## src/rtl/mlp_pkg.sv

```systemverilog
// mlp_pkg: shared types and constants for the MLP tile sequencer.
// Holds the sequencer FSM state encoding, default parameter values and the
// requantiser intermediate widths.
package mlp_pkg;

  localparam int DEF_PE_COLS     = 8;
  localparam int DEF_MAX_K_TILES = 16;
  localparam int DEF_MAX_N_TILES = 16;
  localparam int DEF_PSUM_W      = 32;
  localparam int DEF_SCALE_W     = 12;
  localparam int DEF_OUT_W       = 8;

  // Requant shift field width
  localparam int SHIFT_W = 5;

  // Signed psum times zero-extended unsigned scale never overflows this width
  localparam int DEF_PROD_W = DEF_PSUM_W + DEF_SCALE_W + 1;

  typedef enum logic [2:0] {
    IDLE,
    BIAS,
    BWAIT,
    ISSUE,
    WAIT,
    DRAIN,
    FIN
  } seq_state_t;

  function automatic int prod_width(input int psum_w, input int scale_w);
    return psum_w + scale_w + 1;
  endfunction

endpackage

```

## src/rtl/mlp_requant.sv

```systemverilog
// mlp_requant: combinational requantiser.
// out = sat(round_shift(psum * scale, shift)).
// Optional: define MLP_SEQ_RELU_EN to clamp negative results to zero before
// saturation.
module mlp_requant
  import mlp_pkg::*;
#(
  parameter int PSUM_W  = DEF_PSUM_W,
  parameter int SCALE_W = DEF_SCALE_W,
  parameter int OUT_W   = DEF_OUT_W
) (
  input  logic [PSUM_W-1:0]  psum,
  input  logic [SCALE_W-1:0] scale,
  input  logic [SHIFT_W-1:0] shift,
  output logic [OUT_W-1:0]   out
);

  localparam int PW = prod_width(PSUM_W, SCALE_W);
  // One extra bit so the rounding add cannot wrap
  localparam int RW = PW + 1;

  localparam logic signed [RW-1:0] SAT_MAX = RW'((64'sd1 <<< (OUT_W - 1)) - 64'sd1);
  localparam logic signed [RW-1:0] SAT_MIN = ~SAT_MAX;

  logic signed [PW-1:0] ps_ext;
  logic signed [PW-1:0] sc_ext;
  logic signed [PW-1:0] prod;
  logic signed [RW-1:0] rnd;
  logic signed [RW-1:0] rounded;
  logic signed [RW-1:0] shifted;
  logic signed [RW-1:0] clipped;

  // Multiply, round half up, arithmetic shift, optional ReLU, then saturate
  always_comb begin
    ps_ext  = {{(PW-PSUM_W){psum[PSUM_W-1]}}, psum};
    sc_ext  = {{(PW-SCALE_W){1'b0}}, scale};
    prod    = ps_ext * sc_ext;
    rnd     = '0;
    if (shift != '0) begin
      rnd = RW'(1) << (shift - SHIFT_W'(1));
    end
    rounded = {prod[PW-1], prod} + rnd;
    shifted = rounded >>> shift;
    clipped = shifted;
`ifdef MLP_SEQ_RELU_EN
    if (shifted[RW-1]) begin
      clipped = '0;
    end
`endif
    if (clipped > SAT_MAX) begin
      out = SAT_MAX[OUT_W-1:0];
    end else if (clipped < SAT_MIN) begin
      out = SAT_MIN[OUT_W-1:0];
    end else begin
      out = clipped[OUT_W-1:0];
    end
  end

endmodule

```

## src/rtl/mlp_tile_sequencer.sv

```systemverilog
// mlp_tile_sequencer: walks an MLP layer job over N output tiles, each built
// from K accumulation tiles on the PE array. For every output tile it fetches
// the bias row, issues the K array passes (feeding each partial sum back as the
// next seed), then drains the requantised row element by element.
// Optional: define MLP_SEQ_RELU_EN for ReLU-clamped requant output.
module mlp_tile_sequencer
  import mlp_pkg::*;
#(
  parameter int PE_COLS     = DEF_PE_COLS,
  parameter int MAX_K_TILES = DEF_MAX_K_TILES,
  parameter int MAX_N_TILES = DEF_MAX_N_TILES,
  parameter int PSUM_W      = DEF_PSUM_W,
  parameter int SCALE_W     = DEF_SCALE_W,
  parameter int OUT_W       = DEF_OUT_W
) (
  input  logic                                    clk,
  input  logic                                    rst,
  input  logic                                    start,
  input  logic [$clog2(MAX_K_TILES+1)-1:0]        cfg_k_tiles,
  input  logic [$clog2(MAX_N_TILES+1)-1:0]        cfg_n_tiles,
  input  logic [SCALE_W-1:0]                      cfg_scale,
  input  logic [SHIFT_W-1:0]                      cfg_shift,
  output logic                                    busy,
  output logic                                    done,
  output logic                                    bias_rd_en,
  input  logic [PE_COLS*PSUM_W-1:0]               bias_rd_data,
  output logic                                    tile_req,
  output logic [$clog2(MAX_K_TILES)-1:0]          tile_k,
  output logic [$clog2(MAX_N_TILES)-1:0]          tile_n,
  output logic [PE_COLS*PSUM_W-1:0]               arr_bias,
  input  logic                                    arr_valid,
  input  logic [PE_COLS*PSUM_W-1:0]               arr_psum,
  output logic                                    out_valid,
  input  logic                                    out_ready,
  output logic [OUT_W-1:0]                        out_data,
  output logic [$clog2(MAX_N_TILES*PE_COLS)-1:0]  out_idx
);

  localparam int KC_W = $clog2(MAX_K_TILES + 1);
  localparam int NC_W = $clog2(MAX_N_TILES + 1);
  localparam int KI_W = $clog2(MAX_K_TILES);
  localparam int NI_W = $clog2(MAX_N_TILES);
  localparam int E_W  = $clog2(PE_COLS);
  localparam int OI_W = $clog2(MAX_N_TILES * PE_COLS);

  seq_state_t state;
  seq_state_t state_next;

  logic [KI_W-1:0]    k;
  logic [NI_W-1:0]    n;
  logic [E_W-1:0]     e;
  logic [KC_W-1:0]    k_tiles;
  logic [NC_W-1:0]    n_tiles;
  logic [SCALE_W-1:0] scale_q;
  logic [SHIFT_W-1:0] shift_q;
  logic [PSUM_W-1:0]  bank [PE_COLS];

  logic [KC_W-1:0]    k_cfg;
  logic [NC_W-1:0]    n_cfg;
  logic               k_more;
  logic               n_more;
  logic               e_last;
  logic [OUT_W-1:0]   rq_out;

  // Clamp the requested tile counts into [1, MAX]
  always_comb begin
    k_cfg = cfg_k_tiles;
    if (cfg_k_tiles == '0) begin
      k_cfg = KC_W'(1);
    end else if (cfg_k_tiles > KC_W'(MAX_K_TILES)) begin
      k_cfg = KC_W'(MAX_K_TILES);
    end
    n_cfg = cfg_n_tiles;
    if (cfg_n_tiles == '0) begin
      n_cfg = NC_W'(1);
    end else if (cfg_n_tiles > NC_W'(MAX_N_TILES)) begin
      n_cfg = NC_W'(MAX_N_TILES);
    end
  end

  // Loop-bound flags for the K, N and element counters
  always_comb begin
    k_more = (KC_W'(k) + KC_W'(1)) < k_tiles;
    n_more = (NC_W'(n) + NC_W'(1)) < n_tiles;
    e_last = (e == E_W'(PE_COLS - 1));
  end

  // State register
  always_ff @(posedge clk) begin
    if (rst) begin
      state <= IDLE;
    end else begin
      state <= state_next;
    end
  end

  // Next-state and per-state strobes
  always_comb begin
    state_next = state;
    busy       = 1'b1;
    done       = 1'b0;
    bias_rd_en = 1'b0;
    tile_req   = 1'b0;
    out_valid  = 1'b0;
    case (state)
      IDLE: begin
        busy = 1'b0;
        if (start) begin
          state_next = BIAS;
        end
      end
      BIAS: begin
        bias_rd_en = 1'b1;
        state_next = BWAIT;
      end
      BWAIT: begin
        state_next = ISSUE;
      end
      ISSUE: begin
        tile_req   = 1'b1;
        state_next = WAIT;
      end
      WAIT: begin
        if (arr_valid) begin
          state_next = k_more ? ISSUE : DRAIN;
        end
      end
      DRAIN: begin
        out_valid = 1'b1;
        if (out_ready && e_last) begin
          state_next = n_more ? BIAS : FIN;
        end
      end
      FIN: begin
        done       = 1'b1;
        state_next = IDLE;
      end
      default: begin
        state_next = IDLE;
      end
    endcase
  end

  // Job configuration, tile counters, accumulator seed and psum bank
  always_ff @(posedge clk) begin
    if (rst) begin
      k        <= '0;
      n        <= '0;
      e        <= '0;
      k_tiles  <= '0;
      n_tiles  <= '0;
      scale_q  <= '0;
      shift_q  <= '0;
      arr_bias <= '0;
      for (int unsigned i = 0; i < PE_COLS; i++) begin
        bank[i] <= '0;
      end
    end else begin
      case (state)
        IDLE: begin
          if (start) begin
            k_tiles <= k_cfg;
            n_tiles <= n_cfg;
            scale_q <= cfg_scale;
            shift_q <= cfg_shift;
            k       <= '0;
            n       <= '0;
            e       <= '0;
          end
        end
        BWAIT: begin
          arr_bias <= bias_rd_data;
        end
        WAIT: begin
          if (arr_valid) begin
            if (k_more) begin
              arr_bias <= arr_psum;
              k        <= k + KI_W'(1);
            end else begin
              for (int unsigned i = 0; i < PE_COLS; i++) begin
                bank[i] <= arr_psum[i*PSUM_W +: PSUM_W];
              end
              e <= '0;
            end
          end
        end
        DRAIN: begin
          if (out_ready) begin
            if (e_last) begin
              e <= '0;
              if (n_more) begin
                n <= n + NI_W'(1);
                k <= '0;
              end
            end else begin
              e <= e + E_W'(1);
            end
          end
        end
        default: begin
        end
      endcase
    end
  end

  mlp_requant #(
    .PSUM_W  (PSUM_W),
    .SCALE_W (SCALE_W),
    .OUT_W   (OUT_W)
  ) u_requant (
    .psum  (bank[e]),
    .scale (scale_q),
    .shift (shift_q),
    .out   (rq_out)
  );

  // Output element and index are forced to zero outside DRAIN
  always_comb begin
    tile_k   = k;
    tile_n   = n;
    out_data = '0;
    out_idx  = '0;
    if (out_valid) begin
      out_data = rq_out;
      out_idx  = OI_W'(n) * OI_W'(PE_COLS) + OI_W'(e);
    end
  end

endmodule
```

## config.mk

```make
export PLATFORM = ihp-sg13g2
export DESIGN_NAME = mlp_tile_sequencer
export DESIGN_NICKNAME = d
export VERILOG_FILES = /design/src/rtl/mlp_pkg.sv /design/src/rtl/mlp_requant.sv /design/src/rtl/mlp_tile_sequencer.sv
export SDC_FILE = /design/constraint.sdc
export NUM_CORES = 2
export LEC_CHECK = 0
export ABC_AREA = 0
export BUFFER_PORTS_ARGS = -buffer_cell sg13g2_buf_2
export CORE_ASPECT_RATIO = 0.5
export CORE_MARGIN = 22
export CORE_UTILIZATION = 60
export CTS_CLUSTER_DIAMETER = 200
export DETAILED_ROUTE_END_ITERATION = 7
export PLACE_DENSITY = 0.92
export SYNTH_ARGS = -nofsm -noshare
export SYNTH_HDL_FRONTEND = slang
export SYNTH_HIERARCHICAL = 1
export SYNTH_SLANG_ARGS = --single-unit
export TNS_END_PERCENT = 100
```

## constraint.sdc

```tcl
create_clock -name clk -period 19.15 [get_ports clk]
set_clock_uncertainty 0.05 [all_clocks]
set_input_delay 0.9575 -clock clk [delete_from_list [all_inputs] [get_ports clk]]
set_output_delay 0.9575 -clock clk [all_outputs]
set_load 0.1 [all_outputs]
```

# Word-level counts from Yosys, hierarchy flattened
# Memory sizes are Yosys's and may differ from the RTL's. A register that Yosys moved wholly into a read port is not among the register bits.
# Index checks and enable logic that the tools add are counted.
# Widths: inputs -> output; s select.
dict set report word_totals {
  in_bits 544
  ramBits 256
  n_memories 1
  register_bits 297
}
# memory depth width rd rd_ports_with_merged_regs wr line
set memory_table {}
lappend memory_table {bank 8 32 1 1 8 mlp_tile_sequencer.sv:56} ;# logic [PSUM_W-1:0] bank [PE_COLS];
dict set report op_classes {
  bitwise_logic 8
  mux 57
  n_reduce_logical 14
  eq_ne 15
  mul 1
  n_shift 2
  n_addsub 8
  n_lt_le_gt_ge 6
}
# cell n
set op_table {}
lappend op_table {{$mux 256} 2}
lappend op_table {{$pmux 256 s2} 1}
lappend op_table {{$mux 32} 8}
lappend op_table {{$add 46x46->46} 1}
lappend op_table {{$gt 46x8->1 const B} 1}
lappend op_table {{$lt 46x8->1 const B} 1}
lappend op_table {{$mux 46} 1}
lappend op_table {{$shl 1x5->46 const A} 1}
lappend op_table {{$sshr 46x5->46} 1}
lappend op_table {{$mul 32x13->45} 1}
lappend op_table {{$mux 3} 12}
lappend op_table {{$mux 4} 9}
lappend op_table {{$mux 8} 3}
lappend op_table {{$mux 5} 4}
lappend op_table {{$pmux 3 s6} 1}
lappend op_table {{$ne 2x2->1 const B} 8}
lappend op_table {{$eq 3x3->1 const B} 4}
lappend op_table {{$mux 1} 12}
lappend op_table {{$pmux 4 s3} 1}
lappend op_table {{$add 4x1->5 const B} 2}
lappend op_table {{$gt 5x5->1 const B} 2}
lappend op_table {{$logic_not 5->1} 2}
lappend op_table {{$lt 5x5->1} 2}
lappend op_table {{$reduce_and 5->1} 2}
lappend op_table {{18 further kinds} 29}

# Depth between registers and ports, before layout
dict set report logic_depth {
  depth_word 9
  depth_mapped 53
  ltp_nobuf 35
}

# Cells and area by module
# Netlist, hierarchy kept.
# mod cells_each area_per_inst_um2 n_inst
set modules_own_cells {}
lappend modules_own_cells {mlp_tile_sequencer 3065 57185.9 1}
lappend modules_own_cells {mlp_requant 4571 49840.8 1}

# Least setup slack after synthesis
# No wires, ideal clock.
dict set report synth_path {
  path_type {reg-to-output}
  startpoint {register (tool-made name)}
  endpoint {output port out_data[4]}
  path_slack_ps 11694
  t_arrival_ps 6449
  path_stages_with_launch 47
  path_cell_list {dfrbpq_1 > buf_1 > buf_1 > buf_2 > mux4_1 > mux2_1 > buf_16 > buf_16 > buf_8 > nand2_1 > xnor2_1 > xnor2_1 > o21ai_1 > xnor2_1 > xnor2_1 > xnor2_1 > mux2_1 > nor4_1 > (+11 left out) > nor4_1 > nand3_1 > buf_4 > or4_1 > nor3_2 > mux2_1 > a21o_1 > mux2_1 > a221oi_1 > and4_1 > nand3_1 > or4_1 > o21ai_1 > and3_1 > a21oi_2 > buf_8 > o21ai_1 > and2_1}
}
# item line
set synth_lines {}
lappend synth_lines {{end: declaration} mlp_tile_sequencer.sv:35} ;# output logic [OUT_W-1:0] out_data,

==> impl_metrics.env <==
export IMPL_first_pass_iters=5
export IMPL_setup_viol=0
export IMPL_fp_dieH_microns=343
export IMPL_nets=9573
export IMPL_worstMarginPinSlew_ns=0.821
export IMPL_first_iter_violations=6154
export IMPL_pwr_density_cell_mw_per_mm2=40.4
export IMPL_wirelength_microns=289000
export IMPL_ys_warn_count=4
export IMPL_htree_levels=4
export IMPL_die_x_microns=641
export IMPL_wl_per_cell_microns=32.0
export IMPL_finalCriticalPeriod_ns=10.50
export IMPL_fin_crit_sh=0.548
export IMPL_routed_via_density=6.86
export IMPL_leakagePower_nw=4460
export IMPL_area_growth_pct=8.91
export IMPL_worst_hold_path_type="register to register"
export IMPL_cts_resized=0
export IMPL_drive_above_1_share=0.115
export IMPL_violations="max-fanout violations"
export IMPL_postCtsSetupBuffers=0
export IMPL_final_util=0.662
export IMPL_stdcell_area_sq_mm=0.117
export IMPL_numPortBuffers=827
export IMPL_grt_overflow=0
export IMPL_rsz0062_at_grt="no"
export IMPL_dpl_cell_area_sq_mm=0.112
export IMPL_syn_inst=7636
export IMPL_grt_pass1_vias=57800
export IMPL_ys_ff_latch=556
export IMPL_vdd_drop_max_v=0.00206
export IMPL_crit_type="register to output port"
export IMPL_grt_start_max_net_pins=17
export IMPL_antenna_cells=0
export IMPL_synth_avg_cell_area_sq_um=14.0
export IMPL_tns_ns=0
export IMPL_synth_main_ff_cell="dfrbpq_1"
export IMPL_gp_routability_congestion=0.614
export IMPL_place_hpwl_microns=236000
export IMPL_crit_arrival_ns=9.49
export IMPL_final_cells=9039
export IMPL_clk_insertion_delay_late_ns=0.34
export IMPL_total_power_mw=4.71
export IMPL_worstPathRequired_ns=18.14
export IMPL_numCtsBuffers=88
export IMPL_maxCapViolCount=0
export IMPL_hold_viol=0
export IMPL_antenna_found_initial=0
export IMPL_outcome="finished with violations"
export IMPL_drv_fanout=1
export IMPL_initial_utilization=0.608
export IMPL_fmax_mhz=95.3
export IMPL_ant_nets=0
export IMPL_slowest_delay_ns=0.52
export IMPL_startpoint_type="register"
export IMPL_root_buffer="buf_16"
export IMPL_die_area_sq_mm=0.220
export IMPL_mostFrequentLayoutCell="buf_2"
export IMPL_final_cell_mix="buf_2, buf_1, nand2_1, nor3_1, xnor2_1"
export IMPL_dp_slack_ns=9.20
export IMPL_num_fill_cells=8467
export IMPL_coreArea_sq_mm=0.176
export IMPL_cts_tree="done"
export IMPL_holdBufCountCts=0
export IMPL_netlist_area_sq_mm=0.107
export IMPL_clk_pin_slew_ns=0.02
export IMPL_place_inst=8939
export IMPL_ios=828
export IMPL_slew_headroom=0.673
export IMPL_drc=0
export IMPL_num_rows=78
export IMPL_worst_slack_ns=8.65
export IMPL_cts_sinks=556
export IMPL_grt_pass1_wl_microns=423000
export IMPL_fin_hold_ws_ns=0.253
export IMPL_grtUsageTotal=0.161
export IMPL_cp_slowest_cell="nor4_1"
export IMPL_cts_buffer_depth=3
export IMPL_slew_violations=0
export IMPL_nWellTaps=0
export IMPL_crit_fanout=8
export IMPL_seq_area_frac_synth=0.254
export IMPL_vias=62000
export IMPL_end_kind="output port"
export IMPL_ys_types=45
## sequential cells by signal, summed over array words and instances, names as in the netlist, named ones only
name	flops
shift_q	5
tile_n	4
e	3
n_tiles	5
tile_k	4
scale_q	12
state	3
arr_bias	256
bank	256
k_tiles	5
## final cells by class
cell class,instances,area (sq um),area share
multi-input combinational,6076,66800,0.573
clock buffer,98,4450,0.0381
tie,556,4040,0.0346
sequential,556,27200,0.234
inverter,113,650,0.00557
timing repair buffer,1638,13400,0.115
clock inverter,2,18.1,0.000156
## Yosys cell counts, drive strengths merged, types with 96 or more instances
cell    instances  area share
inv           113      0.0061
nand4         143       0.015
nor3          634       0.054
mux2          370       0.063
and2          391       0.033
a21oi         385       0.034
buf           890        0.12
a22oi         173       0.018
nand2b         98      0.0083
nor2b         572       0.049
xnor2         575       0.078
a221oi        338       0.046
a21o          137       0.016
dfrbpq        556        0.25
nor2          394       0.027
xor2          181       0.025
nand2         768       0.053
nand3          96      0.0081
o21ai         475       0.040
## cells by family after synthesis
group | count (synthesis) | synth area share
buf+inv | 1003 | 0.121
xor+xnor | 756 | 0.103
flops | 556 | 0.254
mux | 443 | 0.0888
simple gates | 3369 | 0.279
other cells | 1 | 0.0000678
compound gates | 1508 | 0.154
## per-layer routing
layer / wire length [microns] / global-route usage / up-vias
Metal5: 833 / 0.000228 / -
Metal4: 34300 / 0.0281 / 123
Metal3: 117000 / 0.236 / 4166
Metal2: 137000 / 0.401 / 28500
Metal1: - / - / 29300
## worst paths after layout
path | startpoint | to | slack, ns | cells past startpoint
setup reg to reg | tile_k[1] | arr_bias[37] | 15.94 | 16
hold / removal | scale_q[8] | scale_q[8] | 0.25 | 2
setup / recovery | register | out_data[6] | 8.65 | 38
hold reg to reg | scale_q[8] | scale_q[8] | 0.25 | 2
## critical path: cells and delay by family, from the launching register on
kind,cells,cell delay (ns)
and+or+nand+nor,13,2.97
AOI/OAI and AO/OA,12,2.58
buffers and inverters,5,1.66
xor gates and xnor gates,5,1.03
muxes,3,0.69
DFF,1,0.23
## report_power, final
part           internal [mW]  total (mW)  switching [mW]
combinational          0.502        1.67            1.17
clock                  0.744        1.14           0.390
sequential              1.82        1.90          0.0804
Note: power is estimated with default switching activity, not from simulation.
